`src/rtl/mem_stage.sv`:
```
// mem_stage: pipeline MEM stage between the EX/MEM boundary and the
// control/writeback unit. Issues load/store accesses on the shared bus
// with a ready handshake, traps misaligned accesses, buffers read data
// across external stalls and drives the registered MEM pipeline register.
//
// Ports:
//   clk, reset        clock, synchronous active-high reset
//   ex_*              EX stage outputs (valid, pc, memory op, address/result,
//                     store data, destination, write enable, ctrl op, exception)
//   stall, flush      MEM stall / flush from the control unit
//   bus_*             shared bus request/handshake and data
//   mem_busy          access outstanding, consumed by the control unit
//   mem_*             registered MEM pipeline register
module mem_stage #(
   parameter int ADDR_W       = 32,
   parameter int DATA_W       = 32,
   parameter int REG_W        = 5,
   parameter int EXP_W        = 3,
   parameter int EXP_NOEXP    = 0,
   parameter int EXP_MISALIGN = 5
) (
   input  logic              clk,
   input  logic              reset,
   input  logic              ex_en,
   input  logic [ADDR_W-1:0] ex_pc,
   input  logic              ex_br_flag,
   input  logic [1:0]        ex_mem_op,
   input  logic [DATA_W-1:0] ex_out,
   input  logic [DATA_W-1:0] ex_mem_wr_data,
   input  logic [REG_W-1:0]  ex_dst_addr,
   input  logic              ex_gpr_we_,
   input  logic [1:0]        ex_ctrl_op,
   input  logic [EXP_W-1:0]  ex_exp_code,
   input  logic              stall,
   input  logic              flush,
   input  logic [DATA_W-1:0] bus_rd_data,
   input  logic              bus_rdy,
   output logic              bus_req,
   output logic              bus_rw,
   output logic [ADDR_W-1:0] bus_addr,
   output logic [DATA_W-1:0] bus_wr_data,
   output logic              mem_busy,
   output logic              mem_en,
   output logic [ADDR_W-1:0] mem_pc,
   output logic              mem_br_flag,
   output logic [1:0]        mem_ctrl_op,
   output logic [REG_W-1:0]  mem_dst_addr,
   output logic              mem_gpr_we_,
   output logic [EXP_W-1:0]  mem_exp_code,
   output logic [DATA_W-1:0] mem_out
);

   localparam logic [EXP_W-1:0] NOEXP    = EXP_W'(EXP_NOEXP);
   localparam logic [EXP_W-1:0] MISALIGN = EXP_W'(EXP_MISALIGN);

   typedef enum logic [1:0] {IDLE, WAIT, HOLD, DRAIN} state_t;

   state_t            state, state_nx;
   logic              is_ld, is_st, is_mem, no_exp, aligned, misalign, acc;
   logic              req_raw, busy_raw, hold_load;
   logic [ADDR_W-1:0] ex_addr, addr_q;
   logic              rw_q;
   logic [DATA_W-1:0] wr_data_q, hold_buf;

   assign is_ld    = (ex_mem_op == 2'b01);
   assign is_st    = (ex_mem_op == 2'b10);
   assign is_mem   = is_ld | is_st;
   assign no_exp   = (ex_exp_code == NOEXP);
   assign aligned  = (ex_out[1:0] == 2'b00);
   assign misalign = ex_en & is_mem & no_exp & ~aligned;
   assign acc      = ex_en & is_mem & no_exp & aligned & ~flush;
   assign ex_addr  = ex_out[ADDR_W-1:0] & ~ADDR_W'(3);

   always_ff @(posedge clk) begin
      if (reset) state <= IDLE;
      else       state <= state_nx;
   end

   always_comb begin
      state_nx = state;
      req_raw  = 1'b0;
      unique case (state)
         IDLE: begin
            req_raw = acc;
            if (acc) begin
               if (bus_rdy) state_nx = stall ? HOLD : IDLE;
               else         state_nx = WAIT;
            end
         end
         WAIT: begin
            req_raw = 1'b1;
            // A flush coinciding with rdy simply drops the data.
            if (bus_rdy)    state_nx = (stall & ~flush) ? HOLD : IDLE;
            else if (flush) state_nx = DRAIN;
         end
         HOLD: begin
            if (flush | ~stall) state_nx = IDLE;
         end
         DRAIN: begin
            req_raw = 1'b1;
            if (bus_rdy) state_nx = IDLE;
         end
         default: state_nx = IDLE;
      endcase
   end

   assign busy_raw  = (req_raw & ~bus_rdy) | ((state == DRAIN) & ~bus_rdy);
   assign bus_req   = req_raw & ~reset;
   assign mem_busy  = busy_raw & ~reset;
   assign hold_load = bus_rdy & stall & ~flush &
                      (((state == IDLE) & acc) | (state == WAIT));

   // Bus fields are sampled while IDLE so they stay frozen for the whole
   // transaction, even when EX moves on during a DRAIN.
   always_ff @(posedge clk) begin
      if (state == IDLE) begin
         addr_q    <= ex_addr;
         rw_q      <= is_st;
         wr_data_q <= ex_mem_wr_data;
      end
   end

   assign bus_addr    = (state == IDLE) ? ex_addr        : addr_q;
   assign bus_rw      = (state == IDLE) ? is_st          : rw_q;
   assign bus_wr_data = (state == IDLE) ? ex_mem_wr_data : wr_data_q;

   always_ff @(posedge clk) begin
      if (reset)          hold_buf <= '0;
      else if (hold_load) hold_buf <= bus_rd_data;
   end

   // Pipeline register. An outstanding access also holds the register so a
   // load never captures data before its rdy cycle.
   always_ff @(posedge clk) begin
      if (reset) begin
         mem_en       <= 1'b0;
         mem_pc       <= '0;
         mem_br_flag  <= 1'b0;
         mem_ctrl_op  <= '0;
         mem_dst_addr <= '0;
         mem_gpr_we_  <= 1'b1;
         mem_exp_code <= NOEXP;
         mem_out      <= '0;
      end else if (flush) begin
         mem_en       <= 1'b0;
         mem_gpr_we_  <= 1'b1;
         mem_exp_code <= NOEXP;
      end else if (!(stall | busy_raw)) begin
         mem_en       <= ex_en;
         mem_pc       <= ex_pc;
         mem_br_flag  <= ex_br_flag;
         mem_ctrl_op  <= ex_ctrl_op;
         mem_dst_addr <= ex_dst_addr;
         mem_gpr_we_  <= misalign ? 1'b1 : ex_gpr_we_;
         mem_exp_code <= !no_exp ? ex_exp_code : (misalign ? MISALIGN : NOEXP);
         mem_out      <= is_ld ? ((state == HOLD) ? hold_buf : bus_rd_data) : ex_out;
      end
   end

endmodule
```
`config.mk`:
```
export PLATFORM = ihp-sg13g2
export DESIGN_NAME = mem_stage
export DESIGN_NICKNAME = d
export VERILOG_FILES = /design/src/rtl/mem_stage.sv
export SDC_FILE = /design/constraint.sdc
export NUM_CORES = 1
export LEC_CHECK = 0
export ABC_AREA = 1
export ABC_CLOCK_PERIOD_IN_PS = 1450
export BUFFER_PORTS_ARGS = -buffer_cell sg13g2_buf_2
export CORE_MARGIN = 24
export CORE_UTILIZATION = 52
export CTS_CLUSTER_DIAMETER = 50
export DETAILED_ROUTE_END_ITERATION = 8
export PLACE_DENSITY = 0.81
export SLEW_MARGIN = 40
export SYNTH_ARGS = -nofsm -noshare
export SYNTH_HDL_FRONTEND = slang
export SYNTH_SLANG_ARGS = --single-unit
```
`constraint.sdc`:
```
create_clock -name clk -period 1.45 [get_ports clk]
set_input_delay 0.2175 -clock clk [delete_from_list [all_inputs] [get_ports clk]]
set_output_delay 0.2175 -clock clk [all_outputs]
set_load 0.02 [all_outputs]
```
==> results_dict.tcl, run 1 <==
set metrics [dict create \
    row_count 44 \
    cts_buffer_depth 3 \
    min_period_ns 1.46 \
    vias 8223 \
    slew_headroom_pct 88.3 \
    grt_max_degree 17 \
    tightest_slew_ns 0.293 \
    crit_path_end_kind "primary output" \
    finalClockSkew_ns 0.0185 \
    path_cells "nor2_2, buf_8, buf_16, buf_16, nand3_1, o21ai_1, buf_2" \
    root_buffer "buf_8" \
    setup_violations 1 \
    finalWirelength_um 42100 \
    antennaDiodeCount 0 \
    synth_top_cell_by_area "dfrbpq_1" \
    cp_num_buf_inv 4 \
    min_path_type "primary input to register" \
    synth_area_um2 15500 \
    dieArea_um2 48600 \
    maxCapViolCount 0 \
    crit_path_top_delay_cell "dfrbpq_2" \
    place_congestion 0.614 \
    hold_viol_final 0 \
    yosysMostFrequentCell "dfrbpq_1" \
    ys_types 22 \
    fmax_ghz 0.687 \
    yosysTopAreaCellShare_pct 55.8 \
    grt_usage_pct 11.1 \
    fin_crit_sh_pct 100 \
    wl_per_cell_um 26.9 \
    cts_tree "built" \
    drc_errors 0 \
    final-max-slew-violation-count 0 \
    nets 1702 \
    grt_overflow_total 0 \
    seq_area_frac_synth_pct 55.8 \
    taps 0 \
    totalPowerFinal_mw 12.9 \
    path_delay_family "buffers and inverters" \
    drt_iter0_drc 482 \
    synthCells 942 \
    leakage_nw 569 \
    syn_area_per_cell_um2 16.4 \
    cts.htree.levels 5 \
    synth_ff_type "dfrbpq_1" \
    antenna_left 0 \
    criticalPathCategory "register to primary output" \
    firstDrtPassIters 5 \
    crit_path_start_kind "register" \
    drive_gt1_share_pct 26.1 \
    grt_pass1_wl_um 60000 \
    io_buffers 291 \
    ioPinCount 292 \
    required_ns 1.23 \
    ys_top_cells_by_count "176 x dfrbpq_1, 155 x nand2_1, 143 x nor2_1" \
    dp_hpwl_um 33000 \
    start_util_pct 53.9 \
    fin_ws_ns -0.00559 \
    yosys_warnings 1 \
    hold_slack_ns 0.0517 \
    core-area_um2 28700 \
    n_fill_cell 1175 \
    synth_area_leaders "dfrbpq_1 56%, nand2_1 7.3%, mux2_1 7.3%" \
    grt_pass1_vias 8322 \
    clkSinkCount 176 \
    status "complete, but fails checks" \
    p_per_area_nw_per_um2 572 \
    chipHeight_um 220 \
    clock_latency_ns 0.38 \
    max_stage_delay_ns 0.19 \
    drv_fanout 1 \
    post_drt_via_cell_ratio 5.24 \
    failed_checks "fanout limit, setup timing" \
    fp.dieW_um 220 \
    path_common_cell "buf_16" \
    cts.clk_slew.worst_paths_ns 0.03 \
    rsz0062_at_grt "true" \
    peakVddDrop_mv 25.1 \
    arrival_ns 1.24 \
    antenna_found_initial 0 \
    cts_made_buffers 49 \
    area_growth_pct 45.5 \
    ys_seq_elements 176 \
    cp_max_fo 8 \
]
## report_power, final
part	switching, mW	internal, mW
combinational	0.647	0.490
sequential	0.0659	6.77
clock	1.59	3.31
## worst reg2reg max path, stage delays in order (launching register included)
cell and delay [ns]:
dfrbpq_2 0.19, buf_1 0.13, nand2_2 0.09, buf_1 0.09
buf_2 0.11, buf_2 0.11, nand2_1 0.04, nand3_1 0.10
o21ai_1 0.10, nand4_1 0.14, nand2_1 0.05, nor2_1 0.03
## cell families (layout without fill, tap and decap cells)
kind of cell           Yosys count  in the layout  synth area share [%]
AO/OA/AOI/OAI                  106            106                  6.24
AND/OR/NAND/NOR                431            431                  22.7
multiplexers                    62             62                  7.28
other                            1            176                0.0470
XOR/XNOR                         1              1                0.0939
flip-flops                     176            176                  55.8
buffers and inverters          165            616                  7.80
## through the flow
step | cells | setup TNS, ns | instance area [um^2] | utilization [%] | setup WS, ns
6_report | 1568 | -0.00559 | 22500 | 78.5 | -0.00559
3_5_place_dp | 1472 | -0.0191 | 19800 | 69.2 | -0.00833
3_3_place_gp | 1472 | 0 | 19800 | 69.2 | 0.00308
2_1_floorplan | 1117 | 0 | 16700 | - | 0.248
5_1_grt | 1568 | -5.03 | 22500 | 78.5 | -0.116
4_1_cts | 1548 | -0.00690 | 21800 | 76.1 | -0.00261
## repair_timing
| action | in CTS | in global routing |
|---|---|---|
| setup buffers | 10 | 18 |
| hold buffers | 1 | 3 |
| pin swaps | 0 | 2 |
| setup endpoints to repair | 66 | 91 |
| hold endpoints to repair | 1 | 3 |
| resized for setup | 38 | 44 |
## layer usage
metal	global-route usage, %	part of all wire [%]	vias to the layer above	wire length [um]
Metal1	-	-	4270	-
Metal2	26.5	50	3711	21200
Metal3	18.1	45	236	19100
Metal4	0.601	4.2	6	1770
Metal5	0	0.074	-	31
## cell usage in the layout, fill, tap and decap left out, types with 3 or more instances in the layout
master         instances
nand2_1              154
mux2_1                59
nor2b_1               13
mux2_2                 3
buf_1                118
buf_16                25
nand2_2               13
nand3_1               37
tiehi                176
a21oi_1               37
buf_8                 67
nor2_2                 5
dfrbpq_1             174
inv_1                109
nor3_1                 5
buf_4                 12
o21ai_1               68
buf_2                280
nand4_1               61
dlygate4sd3_1          4
nor2_1               141
## sequential cells by signal (all words and copies together), names as in the netlist, 2 cells and up
register,count
mem_exp_code,3
mem_ctrl_op,2
state,2
mem_dst_addr,5
wr_data_q,32
addr_q,32
hold_buf,32
mem_pc,32
mem_out,32
## final timing paths
| kind | startpoint | endpoint | slack (ns) | cells past startpoint |
|---|---|---|---|---|
| hold / removal | ex_mem_wr_data[4] | wr_data_q[4] | 0.05 | 2 |
| hold reg to reg | addr_q[0] | addr_q[0] | 0.27 | 1 |
| setup reg to reg | state[1] | mem_out[26] | 0.13 | 11 |
| setup / recovery | state[0] | bus_rw | -0.006 | 7 |
## area by class of cell
cell class	count	area, um^2	area share [%]
clock buffer	49	1500	6.69
timing repair buffer	457	4850	21.6
inverter	94	513	2.28
tie	176	1280	5.68
sequential	176	8630	38.4
multi-input combinational	600	5630	25.1
clock inverter	16	87.1	0.387
(Power assumes the default switching activity.)
==> inputs of run 2 (changes only) <==
--- a/config.mk
+++ b/config.mk
@@ -5,7 +5,6 @@
 export SDC_FILE = /design/constraint.sdc
 export NUM_CORES = 1
 export LEC_CHECK = 0
-export ABC_AREA = 1
 export ABC_CLOCK_PERIOD_IN_PS = 1450
 export BUFFER_PORTS_ARGS = -buffer_cell sg13g2_buf_2
 export CORE_MARGIN = 24
==> run 2 against run 1 <==
  * The flow still finishes with violations (fanout limit, setup timing)
  * Area after synthesis is 1.4% higher
  * Sequential cell count stayed put
  * Fmax is 0.49% lower
  * Sequential power is 0.7% lower
  * Non-clock buffer count is 8 higher
==> results_dict.tcl, run 2 <==
set metrics [dict create \
    holdPathStages 3 \
    min_period_ns 1.46 \
    drt_iter0_drc 392 \
    ys_seq_elements 176 \
    drive_gt1_share_pct 45.3 \
    firstDrtPassIters 4 \
    required_ns 1.23 \
    io_buffers 291 \
    clkSinkCount 176 \
    cp_num_buf_inv 4 \
    hold_viol_final 0 \
    synth_comb_area_leader "multiplexers" \
    fin_ws_ns -0.0127 \
    pre_cts_ws_ns 0.0265 \
    grt_usage_pct 10.4 \
    synthCells 721 \
    synth_area_um2 15700 \
    vias 7423 \
    antennaDiodeCount 0 \
    grt_pass1_vias 7393 \
    layout_commonest_cell "buf_2" \
    r2r_end "addr_q[10]" \
    clock_latency_ns 0.38 \
    synth_mux_area_share_pct 15.2 \
    dieArea_um2 49100 \
    place_congestion 0.565 \
    final-max-slew-violation-count 0 \
    drv_fanout 1 \
    crit_path_start_kind "register" \
    drc_errors 0 \
    final_cell_mix "274 x buf_2, 176 x tiehi, 174 x dfrbpq_1" \
    wl_metal2_um 24500 \
    hold_start "bus_rd_data[22]" \
    fin_crit_sh_pct 101 \
    start_util_pct 53.2 \
    cts_buffer_depth 3 \
    instances_no_fill 1374 \
    antenna_left 0 \
    fp.dieW_um 222 \
    place_inst 1228 \
    yosysMostFrequentCell "dfrbpq_1" \
    path_common_cell "buf_8" \
    setup_violations 2 \
    fmax_ghz 0.684 \
    finalClockSkew_ns 0.0102 \
    path_cells "nor2_2, buf_8, buf_16, buf_8, mux2_2, buf_8" \
    syn_area_per_cell_um2 21.7 \
    yosys_warnings 1 \
    r2r_slack_ns 0.02 \
    taps 0 \
    status "complete, but fails checks" \
    core-area_um2 29500 \
    maxCapViolCount 0 \
    wl_per_cell_um 32.1 \
    p_per_area_nw_per_um2 555 \
    path_delay_family "buffers and inverters" \
    antenna_found_initial 0 \
    cts.clk_slew.worst_paths_ns 0.03 \
    synth-compound-area-share_pct 10.2 \
    crit_path_top_delay_cell "mux2_2" \
    synth_ff_type "dfrbpq_1" \
    ys_top_cells_by_count "176 x dfrbpq_1, 131 x mux2_1, 108 x nand2_1" \
    synth_area_leaders "dfrbpq_1 55%, mux2_1 15%, a21oi_2 9.4%" \
    leakage_nw 626 \
    cp_max_fo 7 \
    ys_types 32 \
    row_count 45 \
    rsz0062_at_grt "true" \
    holdPathEnd "hold_buf[22]" \
    max_stage_delay_ns 0.21 \
    rr_startpoint "state[0]" \
    failed_checks "fanout limit, setup timing" \
    root_buffer "buf_8" \
    synthXorXnorAreaFrac_pct 0.0926 \
    slew_headroom_pct 89.7 \
    grt_overflow_total 0 \
    grt_max_degree 17 \
    wl_metal3_um 17300 \
    synthSimpleGateAreaFrac_pct 14.1 \
    min_path_type "primary input to register" \
    grt_pass1_wl_um 56500 \
    ioPinCount 292 \
    criticalPathCategory "register to primary output" \
    dp_hpwl_um 30400 \
    peakVddDrop_mv 7.77 \
    post_drt_via_cell_ratio 5.40 \
    chipHeight_um 222 \
    r2r_cells 13 \
    seq_area_frac_synth_pct 55.0 \
    finalWirelength_um 44200 \
    cts_made_buffers 49 \
    cts_tree "built" \
    cts.htree.levels 5 \
    arrival_ns 1.25 \
    nets 1508 \
    route.metal4.wl_um 2370 \
    tightest_slew_ns 0.258 \
    synth_top_cell_by_area "dfrbpq_1" \
    crit_path_end_kind "primary output" \
    area_growth_pct 48.2 \
    yosysTopAreaCellShare_pct 55.0 \
]
run 2: tightest hold or removal path: cells and delay by family:
| kind | cells | cell delay, ns |
|---|---|---|
| compound gates | 1 | 0.04 |
| buf+inv | 1 | 0.07 |
| simple gates | 1 | 0.03 |
run 2: metal layers:
layer	vias up	global-route usage (%)	part of all wire, %
Metal5	-	0	0
Metal4	0	0.433	5.4
Metal3	262	15.5	39
Metal2	3476	26.8	55
Metal1	3685	-	-
run 2: layout make-up:
class / count / area (um^2)
timing repair buffer: 465 / 5480
inverter: 1 / 5.44
multi-input combinational: 491 / 6260
fill: 1069 / 6240
clock buffer: 49 / 1500
tie: 176 / 1280
clock inverter: 16 / 87.1
sequential: 176 / 8630
run 2: kinds of logic (layout without fill, tap and decap cells):
logic type	Yosys count	after routing
other	1	176
buffers and inverters	53	531
XOR/XNOR	1	1
multiplexers	131	131
AND/OR/NAND/NOR	245	245
AO/OA/AOI/OAI	114	114
flip-flops	176	176
run 2: metrics by stage:
step	utilization (%)	cell area [um^2]	TNS, ns	power [mW]	hold WS (ns)
finish	78.8	23200	-0.0225	12.9	0.0231
global route	78.8	23200	-3.95	13.2	-0.000421
global placement	67.1	19800	0	7.74	0.264
CTS	74.6	22000	-0.199	12.7	0.0000958
floorplan	-	16900	0	7.36	0.277
detailed placement	67.1	19800	0	7.76	0.269
run 2: repair_timing:
item	4_1_cts	5_1_grt
endpoints found under the hold margin	15	27
setup buffers	10	29
setup endpoints to repair	58	78
pin swaps	1	2
gates resized for setup	37	60
hold buffers	15	27
run 2: how the worst max path moves through the flow:
stage / cells after the start / from / endpoint
final: 6 / state[0] / bus_wr_data[11]
after global routing: 6 / state[0] / bus_addr[22]
after CTS: 6 / state[1] / bus_addr[23]
after detailed placement: 9 / ex_mem_op[1] / hold_buf[24]
after global placement: 9 / ex_mem_op[1] / hold_buf[28]
after floorplan: 4 / ex_mem_op[0] / mem_busy
run 2: power by group:
group / internal, mW / switching, mW
Clock: 3.31 / 1.67
Sequential: 6.72 / 0.0623
Combinational: 0.553 / 0.592
==> inputs of run 3 (changes only) <==
--- a/config.mk
+++ b/config.mk
@@ -5,13 +5,12 @@
 export SDC_FILE = /design/constraint.sdc
 export NUM_CORES = 1
 export LEC_CHECK = 0
-export ABC_CLOCK_PERIOD_IN_PS = 1450
 export BUFFER_PORTS_ARGS = -buffer_cell sg13g2_buf_2
 export CORE_MARGIN = 24
-export CORE_UTILIZATION = 52
+export CORE_UTILIZATION = 36
 export CTS_CLUSTER_DIAMETER = 50
 export DETAILED_ROUTE_END_ITERATION = 8
-export PLACE_DENSITY = 0.81
+export PLACE_DENSITY = 0.59
 export SLEW_MARGIN = 40
 export SYNTH_ARGS = -nofsm -noshare
 export SYNTH_HDL_FRONTEND = slang
==> run 3 against run 2 <==
  * The flow finishes with violations (fanout limit)
  * Design area up 0.73%
  * Critical path depth grew 8
  * Sequential share of layout area decreased by 0.27 points
  * Sequential cell count stayed put
  * Worst hold slack better by 0.0011 ns
  * Register-to-register slack is essentially flat
  * Global-route usage shrank 2.8 points
  * Combinational power is essentially flat
  * Clock skew shrank 0.0037 ns
  * Total power is 0.28% lower
  * Critical path type is now register to register
  * Largest cell class unchanged
==> results_dict.tcl, run 3 (synthesis gave the netlist of run 2 again) <==
set metrics [dict create \
    status "complete, but fails checks" \
    failed_checks "fanout limit" \
    finalWirelength_um 39400 \
    cts_tree "built" \
    min_path_type "primary input to register" \
    tightest_slew_ns 0.273 \
    post_drt_via_cell_ratio 4.88 \
    drt_iter0_drc 208 \
    fin_area_um2 23400 \
    grt_overflow_total 0 \
    root_buffer "buf_8" \
    slew_headroom_pct 89.1 \
    rsz0062_at_grt "true" \
    tns_ns 0 \
    crit_path_top_delay_cell "dfrbpq_2" \
    leakage_nw 1390 \
    finalClockSkew_ns 0.00650 \
    setup_violations 0 \
    crit_path_start_kind "register" \
    grt_pass1_vias 7405 \
    place_congestion 0.575 \
    criticalPathCategory "register to register" \
    hold_slack_ns 0.0242 \
    maxCapViolCount 0 \
    fp.dieW_um 257 \
    layout_commonest_cell "buf_2" \
    arrival_ns 1.70 \
    fin_crit_sh_pct 99.5 \
    wl_per_cell_um 28.2 \
    path_cells "nor2_2, buf_2, buf_16, buf_16, mux2_1, buf_1, buf_1, buf_1, buf_1, buf_1, buf_1, buf_1, buf_1, buf_1" \
    hold_start "bus_rd_data[14]" \
    place_inst 1225 \
    grt_usage_pct 7.61 \
    start_util_pct 36.9 \
    core-area_um2 42500 \
    cp_num_buf_inv 12 \
    placed_area_um2 19800 \
    drc_errors 0 \
    final_cell_mix "281 x buf_2, 176 x tiehi, 174 x dfrbpq_1" \
    taps 0 \
    drv_fanout 1 \
    vias 6818 \
    cts.clk_slew.worst_paths_ns 0.03 \
    required_ns 1.71 \
    antenna_found_initial 0 \
    instances_no_fill 1397 \
    fmax_ghz 0.693 \
    dp_hpwl_um 30500 \
    firstDrtPassIters 4 \
    ioPinCount 292 \
    p_per_area_nw_per_um2 550 \
    drive_gt1_share_pct 43.2 \
    antenna_left 0 \
    max_stage_delay_ns 0.18 \
    chipHeight_um 257 \
    clock_latency_ns 0.37 \
    cts_buffer_depth 3 \
    cts.htree.levels 5 \
    cts_made_buffers 49 \
    antennaDiodeCount 0 \
    n_fill_cell 2283 \
    hold_viol_final 0 \
    grt_pass1_wl_um 55600 \
    dieArea_um2 65900 \
    final-max-slew-violation-count 0 \
    totalPowerFinal_mw 12.9 \
    path_delay_family "buffers and inverters" \
    nets 1531 \
    cp_max_fo 4 \
    peakVddDrop_mv 12.8 \
    min_period_ns 1.44 \
    grt_max_degree 17 \
    path_common_cell "buf_1" \
    rr_startpoint "state[0]" \
    clkSinkCount 176 \
    io_buffers 291 \
    row_count 54 \
    crit_start "state[0]" \
    crit_path_end_kind "register" \
    area_growth_pct 49.3 \
]
run 3: per-layer routing:
| metal | share of wire [%] | wire, um | vias up | track usage [%] |
|---|---|---|---|---|
| Metal1 | - | - | 3732 | - |
| Metal2 | 54 | 21100 | 3020 | 18.1 |
| Metal3 | 45 | 17800 | 64 | 12.9 |
| Metal4 | 1.3 | 507 | 2 | 0 |
| Metal5 | 0.013 | 5 | - | 0 |
run 3: final cells by class:
| cell class | count | area [um^2] | share of cell area, % |
|---|---|---|---|
| Timing Repair Buffer | 488 | 5680 | 24.3 |
| Inverter | 1 | 5.44 | 0.0233 |
| Clock buffer | 49 | 1500 | 6.43 |
| Multi-Input combinational cell | 491 | 6220 | 26.6 |
| Tie cell | 176 | 1280 | 5.46 |
| Sequential cell | 176 | 8630 | 36.9 |
| Clock inverter | 16 | 87.1 | 0.372 |
run 3: metrics by stage:
stage / utilization, % / setup slack [ns]
2_1_floorplan: - / 0.314
5_1_grt: 55.0 / -0.0871
6_report: 55.0 / 0.00727
3_5_place_dp: 46.5 / 0.0123
3_3_place_gp: 46.5 / 0.0301
4_1_cts: 52.7 / -0.0378
run 3: where the power goes:
part           internal [mW]  switching [mW]
combinational          0.581           0.555
sequential              6.72          0.0529
clock                   3.31            1.65
run 3: worst min-delay path, delay by kind of cell:
family	cells	cell delay, ns
AO/OA/AOI/OAI	1	0.04
buffers and inverters	1	0.07
AND/OR/NAND/NOR	1	0.03
run 3: path summary, 6_finish.rpt:
kind	to	slack, ns	cells past startpoint
max	addr_q[24]	0.007	14
min reg2reg	addr_q[1]	0.27	1
max reg2reg	addr_q[24]	0.007	14
min	hold_buf[14]	0.02	3
run 3: timing repair:
action	4_1_cts	5_1_grt
gates resized for setup	38	24
endpoints found under the setup margin	61	62
setup buffers	16	30
pin swaps	1	1
hold buffers	36	25
endpoints found under the hold margin	36	25
